`config.mk`:
```
export PLATFORM = asap7
export DESIGN_NAME = serial_adder
export DESIGN_NICKNAME = d
export VERILOG_FILES = /design/src/rtl/serial_adder.sv
export SDC_FILE = /design/constraint.sdc
export NUM_CORES = 1
export LEC_CHECK = 0
export ABC_AREA = 1
export BUFFER_PORTS_ARGS = -buffer_cell BUFx2_ASAP7_75t_R
export CAP_MARGIN = 10
export CORE_MARGIN = 2
export CORE_UTILIZATION = 35
export CORNER = BC
export CTS_CLUSTER_SIZE = 20
export DETAILED_ROUTE_END_ITERATION = 16
export SLEW_MARGIN = 30
export SYNTH_ARGS = -nofsm -noshare
export SYNTH_HDL_FRONTEND = slang
export SYNTH_SLANG_ARGS = --single-unit
export TNS_END_PERCENT = 100
```
`constraint.sdc`:
```
# times in ps, capacitances in fF
create_clock -name clk -period 570 [get_ports clk]
set_input_delay 28.5 -clock clk [delete_from_list [all_inputs] [get_ports clk]]
set_output_delay 28.5 -clock clk [all_outputs]
set_load 10 [all_outputs]
```
`src/rtl/serial_adder.sv`:
```
// Serial adder: adds CHUNK bits per clock, LSB chunk first.
// Valid/ready on both sides; result held until taken.
module serial_adder #(
  parameter int WIDTH = 8,
  parameter int CHUNK = 1
) (
  input  logic             clk,
  input  logic             rst_n,
  input  logic             in_valid,
  output logic             in_ready,
  input  logic [WIDTH-1:0] a,
  input  logic [WIDTH-1:0] b,
  input  logic             cin,
  output logic             out_valid,
  input  logic             out_ready,
  output logic [WIDTH-1:0] sum,
  output logic             cout,
  output logic             overflow
);

  localparam int N  = (CHUNK >= 1) ? WIDTH / CHUNK : 1;
  localparam int CW = $clog2(N + 1);
  localparam logic [CW-1:0] LAST = CW'(N - 1);

  generate
    if (WIDTH < 1 || CHUNK < 1 || (WIDTH % CHUNK) != 0) begin : g_bad_cfg
      $error("serial_adder: WIDTH must be a positive multiple of CHUNK");
    end
  endgenerate

  typedef enum logic [1:0] {
    IDLE,
    RUN,
    HOLD
  } state_e;

  state_e           state_q, state_d;
  logic [CW-1:0]    beat_q, beat_d;
  logic [WIDTH-1:0] a_q, b_q;
  logic [WIDTH-1:0] acc_q, acc_d;
  logic [WIDTH-1:0] sum_q;
  logic             carry_q;
  logic             cout_q;
  logic             ovf_q;

  logic [31:0]      base;
  logic [CHUNK-1:0] a_ch, b_ch;
  logic [CHUNK:0]   add;
  logic             msb_cin;
  logic             last;
  logic             accept;

  // state and beat counter registers
  always_ff @(posedge clk or negedge rst_n) begin
    if (!rst_n) begin
      state_q <= IDLE;
      beat_q  <= '0;
    end else begin
      state_q <= state_d;
      beat_q  <= beat_d;
    end
  end

  // next state, beat count and handshake outputs
  always_comb begin
    state_d   = state_q;
    beat_d    = beat_q;
    in_ready  = 1'b0;
    out_valid = 1'b0;
    unique case (state_q)
      IDLE: begin
        in_ready = 1'b1;
        if (in_valid) begin
          state_d = RUN;
          beat_d  = '0;
        end
      end
      RUN: begin
        beat_d = beat_q + 1'b1;
        if (last) begin
          state_d = HOLD;
        end
      end
      HOLD: begin
        out_valid = 1'b1;
        if (out_ready) begin
          state_d = IDLE;
        end
      end
      default: begin
        state_d = IDLE;
        beat_d  = '0;
      end
    endcase
  end

  assign last   = (beat_q == LAST);
  assign accept = (state_q == IDLE) && in_valid;

  // one chunk of the ripple addition for the current beat
  always_comb begin
    base    = 32'(beat_q) * 32'(CHUNK);
    a_ch    = CHUNK'(a_q >> base);
    b_ch    = CHUNK'(b_q >> base);
    add     = {1'b0, a_ch} + {1'b0, b_ch}
            + (CHUNK + 1)'(carry_q);
    acc_d   = acc_q | (WIDTH'(add[CHUNK-1:0]) << base);
    // carry into the top bit of this chunk, only meaningful on the last beat
    msb_cin = add[CHUNK-1] ^ a_ch[CHUNK-1] ^ b_ch[CHUNK-1];
  end

  // operand capture, running carry, partial sum and result registers
  always_ff @(posedge clk or negedge rst_n) begin
    if (!rst_n) begin
      a_q     <= '0;
      b_q     <= '0;
      carry_q <= 1'b0;
      acc_q   <= '0;
      sum_q   <= '0;
      cout_q  <= 1'b0;
      ovf_q   <= 1'b0;
    end else if (accept) begin
      a_q     <= a;
      b_q     <= b;
      carry_q <= cin;
      acc_q   <= '0;
    end else if (state_q == RUN) begin
      carry_q <= add[CHUNK];
      acc_q   <= acc_d;
      if (last) begin
        sum_q  <= acc_d;
        cout_q <= add[CHUNK];
        ovf_q  <= msb_cin ^ add[CHUNK];
      end
    end
  end

  assign sum      = sum_q;
  assign cout     = cout_q;
  assign overflow = ovf_q;

endmodule

```
`asap7_excerpts/config.mk`:
```
# From asap7/config.mk (excerpt)
# A value set with ?= is a default, which the design's own settings replace.
export DONT_USE_CELLS          = *x1p*_ASAP7* *xp*_ASAP7*
export DONT_USE_CELLS          += SDF* ICG*
export IO_PLACER_H             ?= M4
export IO_PLACER_V             ?= M5
export MIN_ROUTING_LAYER       ?= M2
export MIN_CLK_ROUTING_LAYER   ?= M4
export MAX_ROUTING_LAYER       ?= M7
```
`asap7_excerpts/tech.lef`:
```
# From asap7/lef/asap7_tech_1x_201209.lef (excerpt)
LAYER M2
  TYPE ROUTING ;
  DIRECTION HORIZONTAL ;
  WIDTH 0.018 ;
  PITCH 0.045 0.036 ;
END M2
LAYER M3
  TYPE ROUTING ;
  DIRECTION VERTICAL ;
  PITCH 0.036 ;
  WIDTH 0.018 ;
END M3
LAYER M4
  TYPE ROUTING ;
  DIRECTION HORIZONTAL ;
  PITCH 0.048 ;
  WIDTH 0.024 ;
END M4
LAYER M5
  TYPE ROUTING ;
  DIRECTION VERTICAL ;
  PITCH 0.048 ;
  WIDTH 0.024 ;
END M5
LAYER M6
  TYPE ROUTING ;
  DIRECTION HORIZONTAL ;
  PITCH 0.064 ;
  WIDTH 0.032 ;
END M6
LAYER M7
  TYPE ROUTING ;
  DIRECTION VERTICAL ;
  PITCH 0.064 ;
  WIDTH 0.032 ;
  TYPE ROUTING ;
  DIRECTION VERTICAL ;
END M7
# From asap7/lef/asap7sc7p5t_28_R_1x_220121a.lef (excerpt)
SITE asap7sc7p5t
  CLASS CORE ;
  SIZE 0.054 BY 0.270 ;
END asap7sc7p5t
```
`asap7_excerpts/setRC.tcl`:
```
# From asap7/setRC.tcl (excerpt)
# Resistance in kohm and capacitance in fF, per um of wire. Final timing uses extracted values instead.
set_layer_rc -layer M2 -resistance 4.62311E-02 -capacitance 1.84542E-01
set_layer_rc -layer M3 -resistance 3.63251E-02 -capacitance 1.53955E-01
set_layer_rc -layer M4 -resistance 2.03083E-02 -capacitance 1.89434E-01
set_layer_rc -layer M5 -resistance 1.93005E-02 -capacitance 1.71593E-01
set_layer_rc -layer M6 -resistance 1.18619E-02 -capacitance 1.76146E-01
set_layer_rc -layer M7 -resistance 1.25311E-02 -capacitance 1.47030E-01
set_wire_rc -signal -resistance 3.23151E-02 -capacitance 1.73323E-01
set_wire_rc -clock -resistance 5.13971E-02 -capacitance 1.44549E-01
```
`asap7_excerpts/cells.lib`:
```
/* An excerpt, not the whole library; the values are those that the flow read. It holds, for a
   selection of cell families, the type with the most instances after synthesis of run 1. Some cells
   of the worst setup path after layout of run 1 are included. Delay tables are given for some arcs
   of that path, cut to the rows and columns near its slews and loads. Of an arc's conditions, only
   those that set its delay on the path are kept. Units and nominal conditions, the same in each
   file, are given once. Other cells, attributes and tables are omitted. */
/* asap7/lib/NLDM/asap7sc7p5t_AO_RVT_FF_nldm_211120.lib.gz */
library (asap7sc7p5t_AO_RVT_FF_nldm_211120) {
  delay_model : table_lookup;
  capacitive_load_unit (1,ff);
  leakage_power_unit : "1pW";
  time_unit : "1ps";
  voltage_unit : "1V";
  input_threshold_pct_fall : 50;
  input_threshold_pct_rise : 50;
  nom_temperature : 0;
  nom_voltage : 0.77;
  output_threshold_pct_fall : 50;
  output_threshold_pct_rise : 50;
  slew_lower_threshold_pct_fall : 10;
  slew_lower_threshold_pct_rise : 10;
  slew_upper_threshold_pct_fall : 90;
  slew_upper_threshold_pct_rise : 90;
  operating_conditions (PVT_0P77V_0C) {
    process : 1;
    temperature : 0;
    voltage : 0.77;
  }
  lu_table_template (delay_template_7x7_x1) {
    variable_1 : input_net_transition;
    variable_2 : total_output_net_capacitance;
  }
  cell (AOI21x1_ASAP7_75t_R) {
    area : 0.11664;
    pin (Y) {
      direction : output;
      function : "(!A1 * !B) + (!A2 * !B)";
      max_capacitance : 23.04;
      timing () {
        related_pin : "A2";
        timing_sense : negative_unate;
        timing_type : combinational;
        cell_fall (delay_template_7x7_x1) {
          index_1 ("10, 20, 40");
          index_2 ("0.36, 0.72, 1.44, 2.88, 5.76");
          values ( \
            "6.09042, 6.92913, 8.51255, 11.4528, 17.2284", \
            "7.27869, 8.257, 10.0469, 13.3079, 19.2672", \
            "8.80713, 10.0276, 12.2812, 16.0728, 22.8223" \
          );
        }
      }
    }
    pin (A1) {
      direction : input;
      capacitance : 1.23979;
    }
    pin (A2) {
      direction : input;
      capacitance : 1.08977;
    }
    pin (B) {
      direction : input;
      capacitance : 1.24162;
    }
  }
}
/* asap7/lib/NLDM/asap7sc7p5t_INVBUF_RVT_FF_nldm_220122.lib.gz */
library (asap7sc7p5t_INVBUF_RVT_FF_nldm_211120) {
  lu_table_template (delay_template_7x7_x1) {
    variable_1 : input_net_transition;
    variable_2 : total_output_net_capacitance;
  }
  cell (INVx1_ASAP7_75t_R) {
    area : 0.04374;
    leakage_power () {
      value : 32.6162;
    }
    pin (Y) {
      direction : output;
      function : "!A";
      max_capacitance : 46.08;
      timing () {
        related_pin : "A";
        timing_sense : negative_unate;
        timing_type : combinational;
        cell_rise (delay_template_7x7_x1) {
          index_1 ("20, 40, 80");
          index_2 ("0.72, 1.44, 2.88");
          values ( \
            "8.68634, 11.5546, 16.0743", \
            "11.5826, 15.3862, 21.4407", \
            "15.5679, 20.7902, 28.861" \
          );
        }
      }
    }
    pin (A) {
      direction : input;
      capacitance : 0.683716;
    }
  }
}
/* asap7/lib/NLDM/asap7sc7p5t_OA_RVT_FF_nldm_211120.lib.gz */
library (asap7sc7p5t_OA_RVT_FF_nldm_211120) {
  lu_table_template (delay_template_7x7_x1) {
    variable_1 : input_net_transition;
    variable_2 : total_output_net_capacitance;
  }
  cell (OAI21x1_ASAP7_75t_R) {
    area : 0.11664;
    leakage_power () {
      value : 91.5746;
    }
    pin (Y) {
      direction : output;
      function : "(!A1 * !A2) + (!B)";
      max_capacitance : 46.08;
      timing () {
        related_pin : "A1";
        timing_sense : negative_unate;
        timing_type : combinational;
        cell_rise (delay_template_7x7_x1) {
          index_1 ("20, 40, 80");
          index_2 ("0.72, 1.44");
          values ( \
            "11.6419, 13.9745", \
            "15.0582, 18.0923", \
            "19.9028, 23.8258" \
          );
        }
      }
    }
    pin (A1) {
      direction : input;
      capacitance : 1.23921;
    }
    pin (A2) {
      direction : input;
      capacitance : 1.07892;
    }
    pin (B) {
      direction : input;
      capacitance : 1.37889;
    }
  }
}
/* asap7/lib/NLDM/asap7sc7p5t_SIMPLE_RVT_FF_nldm_211120.lib.gz */
library (asap7sc7p5t_SIMPLE_RVT_FF_nldm_250407) {
  lu_table_template (delay_template_7x7) {
    variable_1 : input_net_transition;
    variable_2 : total_output_net_capacitance;
  }
  cell (FAx1_ASAP7_75t_R) {
    area : 0.20412;
    pin (CON) {
      direction : output;
      function : "(!A * !B) + (!A * !CI) + (!B * !CI)";
      max_capacitance : 46.08;
    }
    pin (SN) {
      direction : output;
      function : "(A * B * !CI) + (A * !B * CI) + (!A * B * CI) + (!A * !B * !CI)";
      max_capacitance : 46.08;
      timing () {
        related_pin : "B";
        timing_sense : positive_unate;
        timing_type : combinational;
        when : "(!A * CI)";
        cell_fall (delay_template_7x7) {
          index_1 ("10, 20");
          index_2 ("2.88, 5.76, 11.52");
          values ( \
            "54.5155, 89.7752, 159.843", \
            "57.5141, 92.8292, 163.034" \
          );
        }
      }
    }
    pin (A) {
      direction : input;
      capacitance : 2.04328;
    }
    pin (B) {
      direction : input;
      capacitance : 2.24198;
    }
    pin (CI) {
      direction : input;
      capacitance : 1.65129;
    }
  }
  cell (NOR2x1_ASAP7_75t_R) {
    area : 0.08748;
    cell_leakage_power : 45.8729;
    leakage_power () {
      value : 45.8729;
    }
    pin (Y) {
      direction : output;
      function : "(!A * !B)";
      max_capacitance : 46.08;
    }
    pin (A) {
      direction : input;
      capacitance : 1.08944;
    }
    pin (B) {
      direction : input;
      capacitance : 1.10419;
    }
  }
}
/* asap7/lib/NLDM/asap7sc7p5t_SEQ_RVT_FF_nldm_220123.lib */
library (asap7sc7p5t_SEQ_RVT_FF_nldm_220123) {
  lu_table_template (delay_template_7x7) {
    variable_1 : input_net_transition;
    variable_2 : total_output_net_capacitance;
  }
  cell (DFFASRHQNx1_ASAP7_75t_R) {
    area : 0.37908;
    leakage_power () {
      value : 190.671;
    }
    pin (QN) {
      direction : output;
      function : "IQN";
      max_capacitance : 46.08;
      timing () {
        related_pin : "CLK";
        timing_sense : non_unate;
        timing_type : rising_edge;
        cell_rise (delay_template_7x7) {
          index_1 ("20, 40");
          index_2 ("11.52, 23.04, 46.08");
          values ( \
            "76.7139, 107.432, 168.159", \
            "80.6348, 111.372, 172.001" \
          );
        }
      }
    }
    pin (CLK) {
      direction : input;
      capacitance : 0.503152;
    }
    pin (D) {
      direction : input;
      capacitance : 0.623429;
    }
    pin (RESETN) {
      direction : input;
      capacitance : 0.802909;
    }
    pin (SETN) {
      direction : input;
      capacitance : 1.16446;
    }
    ff (IQN,IQNN) {
      clear : "!SETN";
      clocked_on : "CLK";
      next_state : "!D";
      preset : "!RESETN";
    }
  }
}
```
==> Use of the excerpt's cells after synthesis of run 1 <==
{ "synth_cells_by_type": {"columns": ["cell", "n", "total_area_um2"], "rows": [
  ["DFFASRHQNx1", 41, 15.542],
  ["INVx1", 41, 1.793],
  ["NOR2x1", 27, 2.362],
  ["OAI21x1", 23, 2.683],
  ["AOI21x1", 17, 1.983],
  ["FAx1", 1, 0.204],
  ["other types (19)", 87, 8.704],
  ["total", 237, 33.272]
]} }

==> Worst setup path after layout of run 1, arc by arc <==
With extracted wires. A load is pins plus wire; the timer also models wire resistance, so a delay can differ from the table's value at that load.
{ "layout_path_start": {"kind": "flip-flop to flip-flop", "launch_clk_at_ps": 37.8} }
{ "layout_path_arcs": {"columns": ["cell", "pins", "edges", "input_wire_delay_ps", "input_transition_ps", "fanout", "load_fF", "cell_delay_ps", "out_arrival_ps"], "rows": [
  ["DFFASRHQNx1", "CLK to QN", "rise to rise", 0.0, 25.5, 17, 19.65, 98.0, 135.8],
  ["INVx2", "A to Y", "rise to fall", 2.0, 129.8, 7, 8.72, 34.1, 171.9],
  ["NAND2x1", "A to Y", "fall to rise", 1.1, 50.7, 1, 1.17, 20.2, 193.1],
  ["AOI21x1", "A2 to Y", "rise to fall", 0.1, 21.2, 1, 1.32, 9.8, 203.1],
  ["OAI21x1", "A1 to Y", "fall to rise", 0.1, 23.6, 1, 1.11, 13.6, 216.8],
  ["NAND2x1", "A to Y", "rise to fall", 0.0, 15.9, 1, 2.38, 11.0, 227.9],
  ["FAx1", "B to SN", "fall to fall", 0.2, 15.7, 3, 3.59, 64.4, 292.5],
  ["INVx1", "A to Y", "fall to rise", 0.2, 73.9, 3, 2.71, 26.7, 319.3],
  ["AND3x1", "A to Y", "rise to rise", 0.1, 33.3, 2, 2.37, 27.6, 347.0],
  ["AOI21x1", "A2 to Y", "rise to fall", 0.2, 20.7, 2, 2.28, 12.0, 359.3],
  ["OAI21x1", "A2 to Y", "fall to rise", 0.1, 20.8, 1, 0.90, 11.3, 370.6]
]} }
{ "layout_path_end": {"arrival_ps": 370.7, "t_required_ps": 595.5, "slack_ps": 224.8} }

==> summary.md, run 1 <==
| Metric | Value |
|---|---|
| Status | `complete, no violations` |
| CP required | `between 500 and 600 ps` |
| Final Hold Fails | `0` |
| First-pass GRT wire length | `roughly 950 um` |
| Filler Cell Count | `514` |
| Buf+Inv Stages, Crit Path | `2` |
| Hold Path Class | `input pin to flop` |
| Warnings from Yosys | `1` |
| Clock sink total | `41` |
| Async set-reset flop share out of synthesis | `100%` |
| Final core utilization | `approximately 44%` |
| Internal power | `0.330 mW` |
| Vias in the first global route | `around 2000` |
| Family with the most delay on the worst path | `flip-flops` |
| Via-to-Cell Ratio | `roughly 5.4` |
| I/O pins | `33` |
| Storage element area | `~16 sq um` |
| Comb pwr share | `between 50% and 60%` |
| Reg2reg end | `sum[4]` |
| Top post-synthesis cells by area | `DFFASRHQNx1 (47%), OAI21x1 (8.1%), NOR2x1 (7.1%)` |
| Flop pwr share | `around a third` |
| R2r startpoint | `beat_q[0]` |
| DRT Wirelength | `approximately 560 um` |
| Total grt overflow | `0` |
| Slowest CP cell | `DFFASRHQNx1` |
| Wire per inst | `around 1.4 um` |
| Routed Antenna Nets | `0` |
| Share of cells above drive strength 1 | `roughly a quarter` |
| Resized Gates After CTS | `0` |
| WL M3 | `~270 um` |
| FMAX | `about 2900 MHz` |
| Antenna cells | `0` |
| Crit share post-route | `~61%` |
| All-Layer GR Usage | `approximately 3.8%` |
| Worst Skew | `between 3 and 4 ps` |
| Slew headroom | `52.3%` |
| Initial Util | `a little over a third` |
| Slew Limit Fails | `0` |
| Worst Tran Pin Value | `around 150 ps` |
| CTS root buf | `BUFx2` |
| Clk pwr share | `roughly 8.6%` |
| Maxcap violations | `0` |
| Max stage delay on crit path | `~100 ps` |
| Worst Path Max Fanout | `17` |
| Leakage | `17.5 nW` |
| Worst path arrival time | `around 370 ps` |
| CTS tree | `done` |
| # setup viols final | `0` |
| Worst R2R Path Depth | `10` |
| Worst hold endpoint | `state_q[1]` |
| Worst reg-to-reg setup slack | `roughly 220 ps` |
| Die H | `approximately 14 um` |
| Synth Flop Type | `DFFASRHQNx1` |
| H-tree levels | `2` |
| Die width | `approximately 14 um` |
| Number of distinct library cells after synthesis | `25` |
| Register area share after synthesis | `about 47%` |
| Drt first pass iters | `2` |
| Port Buffers | `32` |
| Nets | `343` |
| CTS Buffer Depth | `2` |
| Multi-input gate area | `14.6 sq um` |
| Yosys top cell by area | `DFFASRHQNx1` |
| Final GP Congestion | `approximately 0.53` |
| # DRC | `0` |
| DR iter-0 viols | `36` |
| Top post-synthesis cells by count | `DFFASRHQNx1 (41), INVx1 (41), NOR2x1 (27)` |
| Die area | `189 sq um` |
| Via count | `2097` |
| Post-layout min period | `approximately 350 ps` |
| Largest net degree at the start of global routing | `42` |
| Synth top area share | `46.7%` |
| Clk Latency, worst-skew pair | `39 ps` |
| Synth Area per Inst | `about 0.14 sq um` |
| Area of the mapped netlist | `around 33 sq um` |
| Hold depth | `3` |
| DR WL M4 | `39 um` |
| PwrDens | `approximately 16000 nW/um^2` |
| CP Class | `flop to flop` |
| Post-route setup TNS | `0 ps` |
| WL M2 | `approximately 240 um` |
| VDD IR max | `2.89 mV` |
| Crit end category | `flop` |
| Syn Inst Count | `237` |
| Total CTS buffers | `5` |
| Net Sw Power | `around 0.3 mW` |
| Synthesized flop and latch total | `about 40` |
| Clk pin slew, worst setup/hold paths | `between 20 and 30 ps` |
| Core Area | `91.3 sq um` |
| Hold_sp | `out_ready` |
| Crit path cell chain | `INVx2 -> NAND2x1 -> AOI21x1 -> OAI21x1 -> NAND2x1 -> FAx1 -> INVx1 -> AND3x1 -> AOI21x1 -> OAI21x1` |
| Sw frac | `between 40% and 50%` |
| Unrepaired setup endpoints after global routing | `false` |
| Startpoint Class | `flop` |
| Post-DP HPWL | `416 um` |
| Rows | `35` |
| Layout area overhead | `20.4%` |
## power by group through the flow
stage | Sequential (mW) | Combinational (mW) | Clock [mW]
floorplan | 0.199 | 0.356 | 0
global placement | 0.218 | 0.369 | 0
detailed placement | 0.218 | 0.370 | 0
CTS | 0.215 | 0.373 | 0.0559
global route | 0.219 | 0.389 | 0.0592
finish | 0.214 | 0.368 | 0.0546
## cell usage in the layout, fill, tap and decap left out, types with 2 or more instances in the layout
cell         synthesis  final
NAND2x2              3      3
OAI21x1             23     23
BUFx2                5     54
NAND2x1             22     22
AND2x2               3      3
AOI21x1             17     17
TIEHIx1              1     41
INVx1               41     41
OAI22x1              3      3
AO21x1              20     20
NOR2x2               3      3
NOR3x1               2      2
OR2x2                3      3
NOR2x1              27     27
OA21x2               8      8
XOR2x2               2      2
DFFASRHQNx1         41     41
AND3x1               3      2
## final cells by class
| class | instances | area share, % |
|---|---|---|
| tap | 70 | 5.10 |
| sequential | 41 | 38.8 |
| timing repair buffer | 48 | 8.74 |
| tie | 41 | 4.48 |
| clock buffer | 7 | 1.53 |
| multi-input combinational | 141 | 36.5 |
| inverter | 43 | 4.81 |
## cell families after synthesis
family	Yosys count	share of synthesized area (%)
AO/OA/AOI/OAI	71	23.0
AND/OR/NAND/NOR	66	18.8
adder cells (fa/ha/maj)	1	0.613
XOR/XNOR	3	1.45
buffers and inverters	54	9.20
other	1	0.131
flip-flops	41	46.7
## registers in the layout, indices dropped and copies added, names as in the netlist
name	count
carry_q	1
a_q	8
acc_q	8
sum	8
cout	1
beat_q	4
overflow	1
b_q	8
state_q	2
## layer usage
| metal | track usage (%) | share of wire, % |
|---|---|---|
| M5 | 0.927 | 2.5 |
| M3 | 7.12 | 48 |
| M7 | 0 | 0 |
| M2 | 8.74 | 43 |
| M6 | 0 | 0 |
| M4 | 1.65 | 7.0 |
## worst max-delay path by stage
stage,startpoint,to,cells after the start,slack [ps]
3_3_place_gp,beat_q[0],sum[4],10,232
5_1_grt,beat_q[0],sum[4],10,210
4_1_cts,beat_q[0],sum[4],10,222
6_report,beat_q[0],sum[4],10,225
2_1_floorplan,beat_q[0],sum[4],11,291
3_5_place_dp,beat_q[0],sum[4],10,225
## tightest hold or removal path, stage by stage
cell    delay, ps
BUFx2          10
INVx1           4
AO21x1         14
## through the flow
stage | cells | area (sq um) | power, mW | hold slack, ps | setup WS, ps
detailed placement | 368 | 38.3 | 0.588 | 37.7 | 225
CTS | 391 | 40.1 | 0.644 | 2.44 | 222
floorplan | 277 | 35.0 | 0.555 | 11.6 | 291
global route | 391 | 40.1 | 0.667 | 0.598 | 210
global placement | 368 | 38.3 | 0.587 | 37.5 | 232
finish | 391 | 40.1 | 0.637 | 2.94 | 225
## repair_timing
item / 4_1_cts / 5_1_grt
setup endpoints to repair: 0 / 0
endpoints found under the hold margin: 16 / 0
hold buffers: 16 / 0
setup buffers: 0 / 0
(Power assumes the default switching activity.)
==> run 2, diff against run 1 <==
Clock period 570 ps to 305 ps, I/O delays scaled along.
==> run 2 against run 1 <==
- sequential cell count unchanged
- clock skew increased by 0.12 ps
- non-clock buffer count increased by 25
- critical path type unchanged
- largest power group unchanged
==> summary.md, run 2 (synthesis results as in run 1) <==
| Metric | Value |
|---|---|
| Via count | `2181 (+4.0%)` |
| Net Sw Power | `0.586 mW (+90%)` |
| Routed Antenna Nets | `0 (unchanged)` |
| Via-to-Cell Ratio | `5.24 (-2.2%)` |
| Leakage | `18.7 nW (+6.9%)` |
| Sw frac | `47.9% (-0.32 points)` |
| I/O pins | `33 (unchanged)` |
| Final Hold Fails | `0 (unchanged)` |
| Number of cells on the critical path | `10 (unchanged)` |
| Die area | `189 sq um (unchanged)` |
| DRT Wirelength | `581 um (+3.6%)` |
| Vias in the first global route | `2140 (+7.3%)` |
| FMAX | `3690 MHz (+27%)` |
| Port Buffers | `32 (unchanged)` |
| Slowest CP cell | `DFFASRHQNx1` |
| Crit end category | `flop` |
| Crit share post-route | `88.9% (+28 points)` |
| Multi-input gate area | `14.6 sq um (about the same)` |
| Unrepaired setup endpoints after global routing | `false` |
| All-Layer GR Usage | `3.92% (+0.15 points)` |
| Clk pwr share | `8.5% (about the same)` |
| Most common cell after layout, fill and taps aside | `BUFx2` |
| Family with the most delay on the worst path | `simple AND/OR/NAND/NOR gates` |
| Die width | `13.7 um (unchanged)` |
| Max stage delay on crit path | `59 ps (-39 ps)` |
| Design area | `41.9 sq um (+4.7%)` |
| DR WL M4 | `41 um (+5.1%)` |
| Clock sink total | `41 (unchanged)` |
| # setup viols final | `0 (unchanged)` |
| Worst R2R Path Depth | `10 (unchanged)` |
| Largest net degree at the start of global routing | `42 (unchanged)` |
| Critical Path Sink | `sum[4]` |
| Post-route setup TNS | `0 ps (unchanged)` |
| Reg2reg end | `sum[4]` |
| Slew Limit Fails | `0 (unchanged)` |
| Worst Path Max Fanout | `14 (-3)` |
| CTS tree | `done` |
| R2r startpoint | `beat_q[0]` |
| Crit path cell chain | `BUFx3 -> OR2x2 -> AOI21x1 -> OAI21x1 -> NAND2x1 -> FAx1 -> INVx1 -> AND3x1 -> AOI21x1 -> OAI21x1` |
| Layout area overhead | `26.0%` |
| PwrDens | `29100 nW/um^2 (+83%)` |
| Flop pwr share | `31.1% (-2.6 points)` |
| CTS root buf | `BUFx2` |
| Slew headroom | `54.0% (+1.7 points)` |
| Comb pwr share | `60.3% (+2.5 points)` |
| Maxcap violations | `0 (unchanged)` |
| WL M3 | `267 um (unchanged)` |
| Drt first pass iters | `2 (unchanged)` |
| WL M2 | `251 um (+4.6%)` |
| Internal power | `0.636 mW (+93%)` |
| Resized Gates After CTS | `0 (unchanged)` |
| Nets | `368 (+7.3%)` |
| VDD IR max | `6.80 mV (+140%)` |
| CP startpoint | `beat_q[0]` |
| Worst reg-to-reg setup slack | `34 ps (-191 ps)` |
| Buf+Inv Stages, Crit Path | `2 (unchanged)` |
| Wire per inst | `1.40 um (-2.7%)` |
| Antenna cells | `0 (unchanged)` |
| Clk Latency, worst-skew pair | `39 ps (about the same)` |
| Storage element area | `15.5 sq um (unchanged)` |
| Total grt overflow | `0 (unchanged)` |
| Hold Path Class | `input pin to flop` |
| # DRC | `0 (unchanged)` |
| Worst Tran Pin Value | `147 ps (-5.43 ps)` |
| Core Area | `91.3 sq um (unchanged)` |
| CP required | `333 ps (-262 ps)` |
| Clk pin slew, worst setup/hold paths | `27 ps (+2 ps)` |
| Filler Cell Count | `494 (-3.9%)` |
| First-pass GRT wire length | `997 um (+4.6%)` |
| DR iter-0 viols | `51 (+42%)` |
| Worst Skew | `4.00 ps (+0.118 ps)` |
| Worst path arrival time | `299 ps (-71 ps)` |
| DP Area | `38.7 sq um (+1.1%)` |
| Post-DP HPWL | `425 um (+2.2%)` |
| Commonest non-fill, non-tap cells in the layout | `BUFx2 (74), INVx1 (41), DFFASRHQNx1 (41), TIEHIx1 (41), NOR2x1 (27)` |
| Die H | `13.7 um (unchanged)` |
| Status | `complete, no violations` |
| H-tree levels | `2 (unchanged)` |
| Post-layout min period | `271 ps (-74.0 ps)` |
| Initial Util | `36.4% (unchanged)` |
| Startpoint Class | `flop` |
| CP Class | `flop to flop` |
| Final GP Congestion | `0.540 (+1.3%)` |
| Rows | `35 (unchanged)` |
| Share of cells above drive strength 1 | `30.3% (+5.1 points)` |
| CTS Buffer Depth | `2 (unchanged)` |
| Total CTS buffers | `5 (unchanged)` |
-- run 2: cell types whose count changed in the layout (fill, tap and decap cells not counted) --
cell / delta
BUFx2: +20
BUFx3: +5
AND3x1: +1
AND3x2: -1
-- run 2: stage by stage --
| stage | worst slack [ps] | hold slack, ps | util [%] | power [mW] | std cells |
|---|---|---|---|---|---|
| 2_1_floorplan | 26.5 | -1.65 | - | 1.04 | 277 |
| 3_3_place_gp | 40.2 | 30.0 | 42.4 | 1.12 | 373 |
| 3_5_place_dp | 35.5 | 30.1 | 42.4 | 1.12 | 373 |
| 4_1_cts | 33.4 | 0.187 | 45.8 | 1.23 | 415 |
| 5_1_grt | 24.1 | 1.25 | 45.9 | 1.28 | 416 |
| 6_report | 33.8 | 2.66 | 45.9 | 1.22 | 416 |
-- run 2: routing by layer --
layer  up-vias  track usage, %  part of all wire, %
M7           -               0                    0
M6           0               0                    0
M5           0            1.18                  3.3
M4          17            1.75                  7.1
M3          61            7.42                   46
M2        1195            8.84                   43
M1         908               -                    -
-- run 2: final cells by class --
| type | count | area share (%) |
|---|---|---|
| Sequential cell | 41 | 37.1 |
| Multi-Input combinational cell | 141 | 34.9 |
| Timing Repair Buffer | 73 | 12.9 |
| Tap cell | 70 | 4.87 |
| Inverter | 43 | 4.59 |
| Tie cell | 41 | 4.28 |
| Clock buffer | 7 | 1.46 |
-- run 2: repair_timing --
| item | in CTS | in global routing |
|---|---|---|
| setup buffers | 0 | 0 |
| hold buffers | 35 | 1 |
| hold endpoints to repair | 19 | 1 |
-- run 2: worst min-delay path by stage --
stage	start	to	slack (ps)	cells past startpoint
global placement	b[5]	b_q[5]	30	2
CTS	out_ready	state_q[1]	0.2	4
finish	cin	carry_q	3	4
detailed placement	b[6]	b_q[6]	30	2
global route	cin	carry_q	1	4
floorplan	rst_n	a_q[0]	-2	0
-- run 2: power groups by stage --
stage          Clock, mW  Sequential [mW]  Combinational, mW
5_1_grt            0.112            0.388              0.775
2_1_floorplan          0            0.371              0.666
3_3_place_gp           0            0.388              0.728
4_1_cts            0.106            0.382              0.745
6_report           0.104            0.380              0.737
3_5_place_dp           0            0.388              0.733
-- run 2: worst register-to-register path, stage delays in order, from the launching register on --
cell         delay, ps
DFFASRHQNx1         59
BUFx3               31
OR2x2               27
AOI21x1              9
OAI21x1             10
NAND2x1             14
FAx1                41
INVx1               20
AND3x1              26
AOI21x1             12
OAI21x1             11
